--- config.mk ---
export PLATFORM = asap7
export DESIGN_NAME = bcd_rate_timer
export DESIGN_NICKNAME = d
export VERILOG_FILES = /design/src/rtl/timer_pkg.sv /design/src/rtl/tick_divider.sv /design/src/rtl/bcd_rate_timer.sv
export SDC_FILE = /design/constraint.sdc
export NUM_CORES = 1
export LEC_CHECK = 0
export ABC_AREA = 1
export BUFFER_PORTS_ARGS = -buffer_cell BUFx2_ASAP7_75t_R
export CORE_ASPECT_RATIO = 0.6
export CORE_MARGIN = 1
export CORE_UTILIZATION = 35
export CORNER = WC
export CTS_BUF_LIST = BUFx2_ASAP7_75t_R BUFx4_ASAP7_75t_R BUFx8_ASAP7_75t_R
export CTS_CLUSTER_DIAMETER = 15
export DETAILED_ROUTE_END_ITERATION = 10
export PLACE_DENSITY = 0.57
export SLEW_MARGIN = 20
export SYNTH_ARGS = -nofsm -noshare
export SYNTH_HDL_FRONTEND = slang
export SYNTH_SLANG_ARGS = --single-unit
--- constraint.sdc ---
# times in ps, capacitances in fF
create_clock -name clk -period 470 [get_ports clk]
set_input_delay 94 -clock clk [delete_from_list [all_inputs] [get_ports clk]]
set_output_delay 94 -clock clk [all_outputs]
set_load 0.5 [all_outputs]
--- src/rtl/timer_pkg.sv ---
// Shared types and constants for the BCD rate timer.
// Holds the FSM state encoding, speed encodings and prescaler match points.
// No logic; imported by the divider and the timer core.
package timer_pkg;

  // Timer operating states
  typedef enum logic [1:0] {
    ST_IDLE     = 2'd0,
    ST_RUN_UP   = 2'd1,
    ST_RUN_DOWN = 2'd2,
    ST_ALARM    = 2'd3
  } state_e;

  // Step-rate select encodings (3 aliases 1 Hz)
  localparam logic [1:0] SPD_1HZ     = 2'd0;
  localparam logic [1:0] SPD_2HZ     = 2'd1;
  localparam logic [1:0] SPD_4HZ     = 2'd2;
  localparam logic [1:0] SPD_1HZ_ALT = 2'd3;

  // Prescaler runs 0..19 on the 20 Hz tick
  localparam int unsigned PRE_W = 5;
  localparam logic [PRE_W-1:0] PRE_LAST   = 5'd19;
  localparam logic [PRE_W-1:0] PRE_Q1     = 5'd4;
  localparam logic [PRE_W-1:0] PRE_HALF   = 5'd9;
  localparam logic [PRE_W-1:0] PRE_Q3     = 5'd14;
  localparam logic [PRE_W-1:0] PRE_FINE_A = 5'd1;
  localparam logic [PRE_W-1:0] PRE_FINE_B = 5'd11;

  localparam logic [3:0] BCD_MAX = 4'd9;

  // Saturate a BCD digit at a limit (used when loading switch presets)
  function automatic logic [3:0] clamp_digit(input logic [3:0] d, input logic [3:0] lim);
    return (d > lim) ? lim : d;
  endfunction

endpackage

--- src/rtl/tick_divider.sv ---
// Prescaler for the 20 Hz tick: produces 1/2/4 Hz step, fine-mode step and 2 Hz blink strobes.
// Strobes are combinational from the registered prescaler and the tick; zero added latency.
// hold_i freezes the prescaler and suppresses every strobe.
module tick_divider
  import timer_pkg::*;
(
  input  logic clk,
  input  logic rst_n,
  input  logic tick_i,
  input  logic hold_i,
  output logic step_1_o,
  output logic step_2_o,
  output logic step_4_o,
  output logic step_10_o,
  output logic blink_2_o
);

  logic [PRE_W-1:0] pre_q;
  logic [PRE_W-1:0] pre_d;
  logic             adv;

  assign adv = tick_i & ~hold_i;

  // Next prescaler value: wraps after the last phase, only on an unheld tick
  always_comb begin
    pre_d = pre_q;
    if (adv) begin
      pre_d = (pre_q == PRE_LAST) ? '0 : pre_q + PRE_W'(1);
    end
  end

  // Prescaler register with synchronous active-low clear
  always_ff @(posedge clk) begin
    if (!rst_n) begin
      pre_q <= '0;
    end else begin
      pre_q <= pre_d;
    end
  end

  assign step_1_o  = adv & (pre_q == PRE_LAST);
  assign step_2_o  = adv & ((pre_q == PRE_HALF) | (pre_q == PRE_LAST));
  assign step_4_o  = adv & ((pre_q == PRE_Q1) | (pre_q == PRE_HALF) |
                            (pre_q == PRE_Q3) | (pre_q == PRE_LAST));
  assign step_10_o = adv & ((pre_q == PRE_FINE_A) | (pre_q == PRE_FINE_B));
  assign blink_2_o = step_2_o;

endmodule

--- src/rtl/bcd_rate_timer.sv ---
// Two-digit BCD up/down timer with optional tenths digit, selectable step rate and alarm blink.
// All outputs registered: a step or command in cycle N shows on the outputs in cycle N+1.
// No handshake; pause holds digits and prescaler, commands are accepted in every state.
module bcd_rate_timer
  import timer_pkg::*;
#(
  parameter int unsigned TENS_MAX     = 5,
  parameter int unsigned ALARM_THRESH = 8,
  parameter int unsigned ALARM_BLINKS = 4,
  parameter bit          WRAP_DOWN    = 1'b0
) (
  input  logic       clk,
  input  logic       rst_n,
  input  logic       en,
  input  logic       tick_20hz,
  input  logic       cmd_up,
  input  logic       cmd_down,
  input  logic       cmd_load,
  input  logic       pause,
  input  logic [1:0] speed,
  input  logic       fine,
  input  logic [3:0] preset_tens,
  input  logic [3:0] preset_ones,
  output logic [3:0] tens,
  output logic [3:0] ones,
  output logic [3:0] tenths,
  output logic       point,
  output logic       led,
  output logic       running,
  output logic       done
);

  localparam logic [3:0]        TMAX    = 4'(TENS_MAX);
  localparam logic [3:0]        THR     = 4'(ALARM_THRESH);
  localparam int unsigned       BC_W    = $clog2(2 * ALARM_BLINKS + 1);
  localparam logic [BC_W-1:0]   BC_LAST = BC_W'(2 * ALARM_BLINKS - 1);

  state_e          state_q;
  logic [3:0]      tens_q, ones_q, tenths_q;
  logic            point_q, led_q, running_q, done_q;
  logic [BC_W-1:0] blink_q;

  logic            step_1, step_2, step_4, step_10, blink_2;
  logic            step;
  logic [3:0]      ld_tens, ld_ones;
  logic [3:0]      inc_tens, inc_ones, inc_tenths;
  logic [3:0]      dec_tens, dec_ones, dec_tenths;
  logic            inc_carry, dec_borrow;
  logic            cur_zero, dec_zero, pre_win;

  // Prescaler and rate strobes; en low clears it along with everything else
  tick_divider u_div (
    .clk       (clk),
    .rst_n     (rst_n & en),
    .tick_i    (tick_20hz),
    .hold_i    (pause),
    .step_1_o  (step_1),
    .step_2_o  (step_2),
    .step_4_o  (step_4),
    .step_10_o (step_10),
    .blink_2_o (blink_2)
  );

  // Pick the step strobe for the current mode; fine mode ignores speed
  always_comb begin
    step = step_1;
    if (fine) begin
      step = step_10;
    end else begin
      case (speed)
        SPD_1HZ, SPD_1HZ_ALT: step = step_1;
        SPD_2HZ:              step = step_2;
        SPD_4HZ:              step = step_4;
      endcase
    end
  end

  assign ld_tens = clamp_digit(preset_tens, TMAX);
  assign ld_ones = clamp_digit(preset_ones, BCD_MAX);

  // BCD increment; the chain starts at tenths in fine mode, at ones otherwise
  always_comb begin
    inc_tens   = tens_q;
    inc_ones   = ones_q;
    inc_tenths = 4'd0;
    inc_carry  = 1'b1;
    if (fine) begin
      if (tenths_q >= BCD_MAX) begin
        inc_tenths = 4'd0;
      end else begin
        inc_tenths = tenths_q + 4'd1;
        inc_carry  = 1'b0;
      end
    end
    if (inc_carry) begin
      if (ones_q >= BCD_MAX) begin
        inc_ones = 4'd0;
      end else begin
        inc_ones  = ones_q + 4'd1;
        inc_carry = 1'b0;
      end
    end
    if (inc_carry) begin
      inc_tens = (tens_q >= TMAX) ? 4'd0 : tens_q + 4'd1;
    end
  end

  // BCD decrement; 00(.0) wraps to the top of range, saturation is handled by the FSM
  always_comb begin
    dec_tens   = tens_q;
    dec_ones   = ones_q;
    dec_tenths = 4'd0;
    dec_borrow = 1'b1;
    if (fine) begin
      if (tenths_q == 4'd0) begin
        dec_tenths = BCD_MAX;
      end else begin
        dec_tenths = tenths_q - 4'd1;
        dec_borrow = 1'b0;
      end
    end
    if (dec_borrow) begin
      if (ones_q == 4'd0) begin
        dec_ones = BCD_MAX;
      end else begin
        dec_ones   = ones_q - 4'd1;
        dec_borrow = 1'b0;
      end
    end
    if (dec_borrow) begin
      dec_tens = (tens_q == 4'd0) ? TMAX : tens_q - 4'd1;
    end
  end

  // Zero detection ignores a stale tenths digit when fine mode has just dropped
  assign cur_zero = (tens_q == 4'd0) && (ones_q == 4'd0) && (!fine || (tenths_q == 4'd0));
  assign dec_zero = (dec_tens == 4'd0) && (dec_ones == 4'd0) && (dec_tenths == 4'd0);
  assign pre_win  = (tens_q == 4'd0) && (ones_q < THR);

  // Timer FSM with digit counters, blink counter and registered outputs
  always_ff @(posedge clk) begin
    if (!en || !rst_n) begin
      state_q   <= ST_IDLE;
      tens_q    <= 4'd0;
      ones_q    <= 4'd0;
      tenths_q  <= 4'd0;
      point_q   <= 1'b0;
      led_q     <= 1'b0;
      running_q <= 1'b0;
      done_q    <= 1'b0;
      blink_q   <= '0;
    end else begin
      point_q <= fine;
      done_q  <= 1'b0;
      if (cmd_load) begin
        tens_q    <= ld_tens;
        ones_q    <= ld_ones;
        tenths_q  <= 4'd0;
        state_q   <= ST_IDLE;
        led_q     <= 1'b0;
        blink_q   <= '0;
        running_q <= 1'b0;
      end else if (cmd_down) begin
        tens_q    <= ld_tens;
        ones_q    <= ld_ones;
        tenths_q  <= 4'd0;
        state_q   <= ST_RUN_DOWN;
        led_q     <= 1'b0;
        blink_q   <= '0;
        running_q <= !pause;
      end else if (cmd_up) begin
        tens_q    <= 4'd0;
        ones_q    <= 4'd0;
        tenths_q  <= 4'd0;
        state_q   <= ST_RUN_UP;
        led_q     <= 1'b0;
        blink_q   <= '0;
        running_q <= !pause;
      end else begin
        if (!fine) begin
          tenths_q <= 4'd0;
        end
        case (state_q)
          ST_IDLE: begin
            led_q     <= 1'b0;
            running_q <= 1'b0;
          end
          ST_RUN_UP: begin
            led_q     <= 1'b0;
            running_q <= !pause;
            if (step) begin
              tens_q   <= inc_tens;
              ones_q   <= inc_ones;
              tenths_q <= inc_tenths;
            end
          end
          ST_RUN_DOWN: begin
            running_q <= !pause;
            if (!pre_win) begin
              led_q <= 1'b0;
            end else if (blink_2) begin
              led_q <= !led_q;
            end
            if (step) begin
              if (!WRAP_DOWN && (cur_zero || dec_zero)) begin
                tens_q    <= 4'd0;
                ones_q    <= 4'd0;
                tenths_q  <= 4'd0;
                done_q    <= 1'b1;
                state_q   <= ST_ALARM;
                led_q     <= 1'b0;
                blink_q   <= '0;
                running_q <= 1'b0;
              end else begin
                tens_q   <= dec_tens;
                ones_q   <= dec_ones;
                tenths_q <= dec_tenths;
              end
            end
          end
          ST_ALARM: begin
            running_q <= 1'b0;
            if (blink_2) begin
              if (blink_q == BC_LAST) begin
                led_q   <= 1'b0;
                blink_q <= '0;
                state_q <= ST_IDLE;
              end else begin
                led_q   <= !led_q;
                blink_q <= blink_q + BC_W'(1);
              end
            end
          end
        endcase
      end
    end
  end

  assign tens    = tens_q;
  assign ones    = ones_q;
  assign tenths  = tenths_q;
  assign point   = point_q;
  assign led     = led_q;
  assign running = running_q;
  assign done    = done_q;

endmodule

### After elaboration in Yosys (flattened, before gate mapping)

Index checks and enable logic that the tools add are counted.

| word-level totals | value |
|---|---|
| ROM bits | 0 |
| memories kept | 0 |
| input port bits | 19 |
| latch bits | 0 |
| output and inout port bits | 16 |
| bits in writable memories | 0 |
| register bits | 27 |

| operators by class | value |
|---|---|
| div/mod/pow operators | 0 |
| add/subtract/negate cells | 8 |
| multiply operators | 0 |
| reductions and logical operators | 37 |
| shift-type cells | 0 |
| $lt $le $gt $ge | 6 |
| eq/ne operators | 28 |
| multiplexer cells | 69 |
| bitwise gates (word level) | 14 |

Operators by type and width:

| operator | number |
|---|---|
| 4-bit 2-to-1 mux | 34 |
| 4-bit one-hot mux with 2 select lines | 4 |
| 4-bit zero test | 6 |
| 1-bit 2-to-1 mux | 20 |
| 5-bit inequality test (second input constant) | 4 |
| 4-bit by 1-bit adder with 4-bit output (second input constant) | 4 |
| 4-bit inequality test (second input constant) | 4 |
| 5-bit by 4-bit equality test with 1-bit output (second input constant) | 3 |
| 2-bit 2-to-1 mux | 6 |
| 3-bit inequality test (second input constant) | 4 |
| 4-bit AND reduction | 3 |
| 4-bit by 1-bit subtractor with 4-bit output (second input constant) | 3 |
| 5-bit AND reduction | 2 |
| 1-bit one-hot mux with 3 select lines | 3 |
| 2-bit equality test (second input constant) | 4 |
| 4-bit >= comparator (second input constant) | 2 |
| 2-bit OR reduction | 4 |
| 1-bit bitwise AND | 6 |
| 2-bit inequality test (second input constant) | 3 |
| 6-bit OR reduction | 1 |
| 5-bit by 1-bit adder with 5-bit output (second input constant) | 1 |
| 5-bit by 1-bit equality test with 1-bit output (second input constant) | 1 |
| 5-bit by 3-bit equality test with 1-bit output (second input constant) | 1 |
| 5-bit equality test (second input constant) | 1 |
| other kinds (20) | 38 |

### Logic depth before layout (Yosys ltp)

Gate-level depths: netlist of the first run.

| depth | value |
|---|---|
| depth after elaboration | 15 |
| depth in mapped cells | 14 |

### Modules after synthesis

From an unflattened synthesis of the first run, not the netlist that was laid out.

| second synthesis, totals | value |
|---|---|
| cells, all modules | 359 |
| area, all modules | 39.658 µm² |

Modules (own cells, without submodules):

| module | sequential area each (µm²) | area an instance (µm²) | cells an instance | times used |
|---|---|---|---|---|
| bcd_rate_timer | 6.415 | 32.601 | 300 | 1 |
| tick_divider | 1.458 | 7.057 | 59 | 1 |

### Least setup slack after synthesis of the first run

OpenSTA, ideal clock, no wires.

| timing | value |
|---|---|
| path kind | register -> register |
| start point | register tenths_q[0] (netlist: tenths[0]) |
| end point | register blink_q[0] |
| stages on the path, launching flop included | 14 |
| setup slack | -56.3 ps |
| setup time | 29.8 ps |
| arrival time | 496.6 ps |
| buffers on the path | 1 |
| cell sequence | DFFHQNx1 -> NAND2x2 -> OAI21x1 -> BUFx6f -> AOI21x1 -> NOR2x2 -> AND2x4 -> NAND2x1 -> OAI21x1 -> AOI21x1 -> NOR2x2 -> NAND2x2 -> NAND2x1 -> AOI21x1 |

| between the ends | value |
|---|---|
| word-level cells in the longest chain between the ends | 11 |
| elaborated cells on any way between the ends | 19 |
| classes of those cells | add/sub (1); eq/ne (1); mux (7); reduce/logical (10) |

RTL lines:

| element | line | source |
|---|---|---|
| start: declaration | bcd_rate_timer.sv:39 | `logic [3:0] tens_q, ones_q, tenths_q;` |
| start signal: assignment | bcd_rate_timer.sv:194 | `tenths_q <= inc_tenths;` |
| start signal: assignment | bcd_rate_timer.sv:217 | `tenths_q <= dec_tenths;` |
| 4-bit zero test | bcd_rate_timer.sv:115, bcd_rate_timer.sv:136 |  |
| 1-bit 2-to-1 mux | bcd_rate_timer.sv:115 | `if (tenths_q == 4'd0) begin` |
| 1-bit 2-to-1 mux | bcd_rate_timer.sv:114 | `if (fine) begin` |
| 1-bit 2-to-1 mux | bcd_rate_timer.sv:122 | `if (dec_borrow) begin` |
| 4-bit 2-to-1 mux | bcd_rate_timer.sv:130 | `if (dec_borrow) begin` |
| 4-bit zero test | bcd_rate_timer.sv:137 | `assign dec_zero = (dec_tens == 4'd0) && (dec_ones == 4'd0) && (dec_tenths == 4'd0);` |
| 1-bit logical AND (2 in a row) | bcd_rate_timer.sv:137 |  |
| 1-bit logical OR * | bcd_rate_timer.sv:205 | `if (!WRAP_DOWN && (cur_zero \|\| dec_zero)) begin` |
| 2-bit inequality test (no line) * | n/a |  |
| 4-bit AND reduction (no line) * | n/a |  |
| end signal: assignment | bcd_rate_timer.sv:230 | `blink_q <= blink_q + BC_W'(1);` |
| end: declaration | bcd_rate_timer.sv:41 | `logic [BC_W-1:0] blink_q;` |

Every way passes the cells marked *; elsewhere a longest branch is shown, timed or not.
A chain may end at the register's enable or synchronous reset.

### Final worst setup path of the first run

| timing | value |
|---|---|
| start point | register tenths_q[2] (netlist: tenths[2]) |
| end point | register blink_q[0] |

The elaborated chain is that of the path after synthesis.

==> metrics.txt, run 1 <==
outcome=complete, but fails checks; failing checks=negative setup slack; Starting DRT DRC Count=37; top cell type's share of synthesized area=19.9%; Starting Density=35.8%; Reg power frac=40.8%; gr usage total=7.52%; post-route minimum period=508 ps; DIE HEIGHT=approximately 10 µm; Finish-stage setup viols=21; Avg WL per Cell=1.72 µm; total CTS buffers=3; post-synthesis register bit count=27; VDD IR max=1.10 mV; Clock Sink Count=27; die area=approximately 160 µm²; Crit Path Category=flop to flop; DRC=0; Slew headroom=between 60% and 70%; Ports=35; Worst Path Arrival=570 ps; FMAX=1970 MHz; Clk network pwr share=21.0%; Worst setup EP type=flop; synthesized instance count=373; grt total ovfl=0; via count=3,563; Slew @ Worst Pin=97.0 ps; vias in the first global route=3,267; Int Power=0.0881 mW; vias per cell=6.36; Net Switching=0.0469 mW; CTS H-tree lvls=1; Area Growth Syn to Fin=29.3%; Yosys cell types=40; hpwl dp=821 µm; root buffer cell=BUFx4; WL M3=376 µm; n_diodes=0; post-layout util=46.3%; cell area after synthesis=39.6 µm²; CTS tree=done; top cells by count, synth=71 x INVx1, 40 x NAND2x1, 36 x NOR2x1; die width=15.7 µm; Startpoint Class=flop; CTS Hold Buffers Added=0; Clock transition at path regs=49 ps; largest area contributor in the netlist=DFFHQNx1; sequential-to-total area share from yosys stat=19.9%; clock skew=about 6.2 ps; setup TNS=-421 ps; IO buf count=34; routability cong.=0.611; top post-synthesis cells by area=DFFHQNx1 20%, NAND2x1 8.8%, AOI21x1 8.8%, NOR2x1 7.9%, INVx1 7.8%; CORE AREA=111 µm²; final hold vios=0; class of the worst hold path=primary input to flop; Worst Path Required=532 ps; crit path max fanout=5; Pleak=695 nW; Comb pwr share=38.1%; syn avg cell area=around 0.11 µm²; top-count cell post-synth=INVx1; FFs w/ async S/R, synth=0%; max cap viols=0; cell area power density=2650 nW/µm²; worst-skew pair later-pin latency=83 ps; Place WS=-38.1 ps; Warnings, synthesis=1; First-pass DRT Iterations=2; fraction of layout cells with a size suffix above 1=40.0%; setup ws final=-37.9 ps; Final ANT Viol Nets=0; M4 WL post-DR=roughly 120 µm; fin nets=520; Mapped Nets=392; Main synth FF type=DFFHQNx1; Final Routed Wirelength=965 µm; RSZ-0062 raised after global routing=true; M2 WL=approximately 450 µm; Switching Share=34.6%; largest net degree at the start of global routing=17; Slew Limit Fails=0; row cnt=30; fin crit share=108%; first-pass GRT wire length=about 1.5 mm; Max clock buf depth=2
## metal layers
layer / vias to the layer above / track usage, % / share of wire (%)
M2: 1880 / 20.9 / 46
M4: 22 / 2.58 / 13
M3: 202 / 12.2 / 39
M7: - / 0 / 0
M5: 0 / 0.888 / 1.7
M1: 1459 / - / -
M6: 0 / 0 / 0
## placed cells by master (no fill, tap or decap), types with 2 or more instances in the layout
cell type	instances
BUFx2	110
INVx1	69
NAND2x1	38
NOR2x1	35
AOI21x1	30
DFFHQNx1	27
OAI21x1	25
AND3x1	21
AO21x1	20
BUFx3	20
OA21x2	17
AND2x2	14
OR3x1	9
NAND3x1	8
INVx2	6
NAND2x2	6
OA211x2	5
BUFx6f	5
NOR3x1	4
NOR2x2	3
AO22x1	3
BUFx4	3
INVx4	2
AND4x1	2
XNOR2x2	2
AO32x1	2
## stage by stage
step                      total power, mW  instances  cell area [µm²]  hold WS, ps
after floorplan                    0.0922        373             39.7         77.1
after global placement              0.108        541             49.3         80.2
after detailed placement            0.108        541             49.3         80.4
after CTS                           0.136        556             50.8         30.2
after global routing                0.141        560             51.3         30.9
final                               0.136        560             51.3         32.0
## path summary, 6_finish.rpt
kind	slack [ps]	depth (start not counted)	to	from
worst max register to register	-38	12	blink_q[0]	tenths[2]
worst min register to register	81	1	blink_q[3]	blink_q[3]
worst min-delay path	32	2	point	rst_n
worst max-delay path	-38	12	blink_q[0]	tenths[2]
## registers in the layout, summed over array words and instances (netlist names)
register	count
blink_q	4
done	1
led	1
ones	4
point	1
running	1
state_q	2
tens	4
tenths	4
u_div.pre_q	5
## repair_timing
| item | CTS | global route |
|---|---|---|
| endpoints found under the hold margin | 0 | 0 |
| resized for setup | 7 | 6 |
| setup endpoints to repair | 21 | 21 |
| pin swaps | 22 | 10 |
| setup buffers | 11 | 4 |
## power groups by stage
stage                     Combinational, mW  Sequential (mW)  Clock, mW
after global placement               0.0502           0.0579          0
after detailed placement             0.0500           0.0579          0
after CTS                            0.0510           0.0555     0.0296
after global routing                 0.0543           0.0556     0.0309
final                                0.0518           0.0554     0.0285
after floorplan                      0.0344           0.0578          0
## cell type report
| class | count | area [µm²] |
|---|---|---|
| Clock inverter | 1 | 0.0875 |
| Timing Repair Buffer | 135 | 10.5 |
| Tap cell | 60 | 1.75 |
| Fill cell | 609 | 59.4 |
| Sequential cell | 27 | 7.87 |
| Multi-Input combinational cell | 257 | 27.2 |
| Clock buffer | 3 | 0.306 |
| Inverter | 77 | 3.53 |
## cells by family (layout without fill, tap and decap cells)
group                  count (synthesis)  after routing  synth area share, %
flip-flops                            27             27                 19.9
AND/OR/NAND/NOR                      147            147                 37.0
buffers and inverters                 89            216                 11.9
XOR/XNOR                               4              4                 1.66
AO/OA/AOI/OAI                        106            106                 29.6
## critical path, stage by stage, from the launching register on
cell and delay, ps:
DFFHQNx1 99, NAND2x2 25, OAI21x1 45, BUFx3 44
XOR2x1 47, NOR3x1 41, NAND2x2 22, OAI21x1 16
AOI21x1 43, NOR2x2 37, NAND2x2 28, NAND2x1 19
AOI21x1 19
No activity file was read; power rests on OpenSTA's default activity.
==> run 2: changes to the inputs <==
- ABC_AREA: 1 -> default
- CTS_BUF_LIST: BUFx2_ASAP7_75t_R BUFx4_ASAP7_75t_R BUFx8_ASAP7_75t_R -> default
- PLACE_DENSITY: 0.57 -> 0.58
- SETUP_SLACK_MARGIN: default -> 5.0
==> run 2 against run 1 <==
The flow still finishes with violations (negative setup slack). Design area decreased by 18%. Combinational power decreased by 31%. Power decreased by 7.8%. Critical path depth decreased by 3. Clock-buffer cell count increased by 1. Sequential power about the same. Setup slack improved by 2.4 ps. Largest power group unchanged. Maximum frequency increased by 0.48%.
==> metrics.txt, run 2 <==
Slew @ Worst Pin=120 ps; Storage cell area=7.87 µm²; setup ws final=-35.5 ps; Worst setup EP type=flop; Worst Path Required=552 ps; Startpoint Class=flop; crit path buf inv count=1; worst r2r src=u_div.pre_q[1]; Pleak=619 nW; Finish-stage setup viols=15; VDD IR max=roughly 1.1 mV; top post-synthesis cells by area=DFFHQNx1 23%, OA211x2 8.4%, OA21x2 7.9%, AND2x2 5.3%, AND3x1 5.0%; hold path startpoint=rst_n; top cell type's share of synthesized area=22.7%; First-pass DRT Iterations=4; fin nets=~400; crit path max fanout=8; syn avg cell area=0.111 µm²; Placed Instances=about 430; final hold vios=0; Yosys cell types=36; CTS H-tree lvls=1; total CTS buffers=3; Main synth FF type=DFFHQNx1; largest area contributor in the netlist=DFFHQNx1; first-pass GRT wire length=between 1 and 1.5 mm; worst-skew pair later-pin latency=83 ps; vias per cell=7.13; clock skew=6.21 ps; CORE AREA=just under 100 µm²; grt total ovfl=0; crit path cell chain=XNOR2x2, AND2x4, AO33x2, OR3x1, AO21x1, BUFx6f, AND5x1, OR3x1, OA211x2; post-synthesis register bit count=27; CTS tree=done; sequential-to-total area share from yosys stat=22.7%; Hold Path Depth=2; class of the worst hold path=primary input to flop; vias in the first global route=about 2,700; Place WS=-35.4 ps; Reg2Reg Depth=9; Area Growth Syn to Fin=21.4%; Mapped Nets=331; post-route minimum period=505 ps; Clock transition at path regs=48 ps; Ports=35; commonest non-fill, non-tap cell in the layout=BUFx2; Max clock buf depth=2; Worst R2R Setup Slack=-35 ps; Critical-path top delay cell=DFFHQNx1; cell area after synthesis=34.8 µm²; CP max stage delay=100 ps; largest net degree at the start of global routing=16; routability cong.=roughly 0.57; hpwl dp=683 µm; fin cells=440; cell area power density=2970 nW/µm²; Crit Path Category=flop to flop; n_diodes=0; FMAX=slightly below 2000 MHz; Top reg by flops=u_div.pre_q; area of the multi-input gates=23.3 µm²; Clock Sink Count=27; FFs w/ async S/R, synth=0%; Starting Density=35.9%; IO buf count=34; Starting DRT DRC Count=95; Critical R2R Capture=tenths[2]; die width=approximately 15 µm; DRC=0; fraction of layout cells with a size suffix above 1=50.5%; Fill cells=531; Final ANT Viol Nets=0; outcome=complete, but fails checks; top-count cell post-synth=INVx1; Pwr Total=0.125 mW; DIE HEIGHT=9.72 µm; max cap viols=0; commonest cells after routing, fill and taps aside=77 x BUFx2, 34 x INVx1, 27 x OA21x2, 27 x DFFHQNx1, 25 x OA211x2; Slew Limit Fails=0; fin crit share=108%; top cells by count, synth=36 x INVx1, 27 x DFFHQNx1, 27 x OA21x2; failing checks=negative setup slack; row cnt=28; gr usage total=under 10%; Final Routed Wirelength=855 µm; critical path's top delay family=simple AND/OR/NAND/NOR gates; Avg WL per Cell=between 1.5 and 2 µm; via count=approximately 3,100; RSZ-0062 raised after global routing=true; Min Hold Slack=31.8 ps; Min-Delay Endpoint=point; synthesized instance count=312; number of flip-flops in the largest register=5; most used cell, CP=OR3x1; Slew headroom=62.4%; root buffer cell=BUFx4; Warnings, synthesis=1; Worst Path Arrival=587 ps; die area=144 µm²; post-layout util=43.6%
[run 2: cell count changes in the layout (fill, tap and decap cells not counted), sizes merged, moves of 20 or more]
cell,delta
AOI21,-26
INV,-40
OA211,+20
NOR2,-24
BUF,-43
NAND2,-29
[run 2: kinds of logic (layout without fill, tap and decap cells)]
logic type                after synthesis  after routing  synth area share (%)
AOI/OAI and AO/OA                      94             94                  30.5
xor gates and xnor gates                7              7                  3.27
buffers and inverters                  61            133                  10.9
DFF                                    27             27                  22.7
and+or+nand+nor                       123            123                  32.8
[run 2: worst max path at each step]
stage / startpoint / end / depth (start not counted)
2_1_floorplan: tenths[2] / tens[0] / 10
3_3_place_gp: pause / tenths[2] / 10
3_5_place_dp: pause / tenths[2] / 10
4_1_cts: u_div.pre_q[1] / tenths[2] / 9
5_1_grt: tenths[2] / tens[0] / 8
6_report: u_div.pre_q[1] / tenths[2] / 9
[run 2: final cells by class]
| cell class | count | share of cell area [%] |
|---|---|---|
| timing repair buffer | 91 | 17.0 |
| tap | 56 | 3.87 |
| multi-input combinational | 224 | 55.2 |
| sequential | 27 | 18.7 |
| inverter | 38 | 4.11 |
| clock buffer | 4 | 1.21 |
[run 2: metrics by stage]
stage,cell area (µm²),TNS [ps]
after floorplan,35.1,-502
after global placement,40.9,-348
after detailed placement,40.9,-381
after CTS,41.8,-262
after global routing,42.2,-462
final,42.2,-296
[run 2: power by group]
part	switching, mW	internal [mW]	leakage (nW)
clock	0.0182	0.0161	9.19
combinational	0.0164	0.0188	541
sequential	0.000729	0.0544	69.2
[run 2: what timing repair did]
| action | 4_1_cts | 5_1_grt |
|---|---|---|
| hold buffers | 0 | 0 |
| gates resized for setup | 5 | 10 |
| setup endpoints to repair | 17 | 19 |
| pin swaps | 8 | 15 |
| hold endpoints to repair | 0 | 0 |
| setup buffers | 3 | 1 |
[run 2: layer usage]
metal | global-route usage, % | up-vias | wire, µm
M7 | 0 | - | 0
M1 | - | 1250 | -
M5 | 1.09 | 0 | 13
M2 | 19.9 | 1669 | 414
M4 | 2.45 | 21 | 100
M3 | 11.0 | 199 | 327
M6 | 0 | 0 | 0
[run 2: worst register-to-register path: stages, from the launching register on]
cell,delay (ps)
DFFHQNx1,100
XNOR2x2,63
AND2x4,30
AO33x2,61
OR3x1,46
AO21x1,35
BUFx6f,33
AND5x1,41
OR3x1,43
OA211x2,53
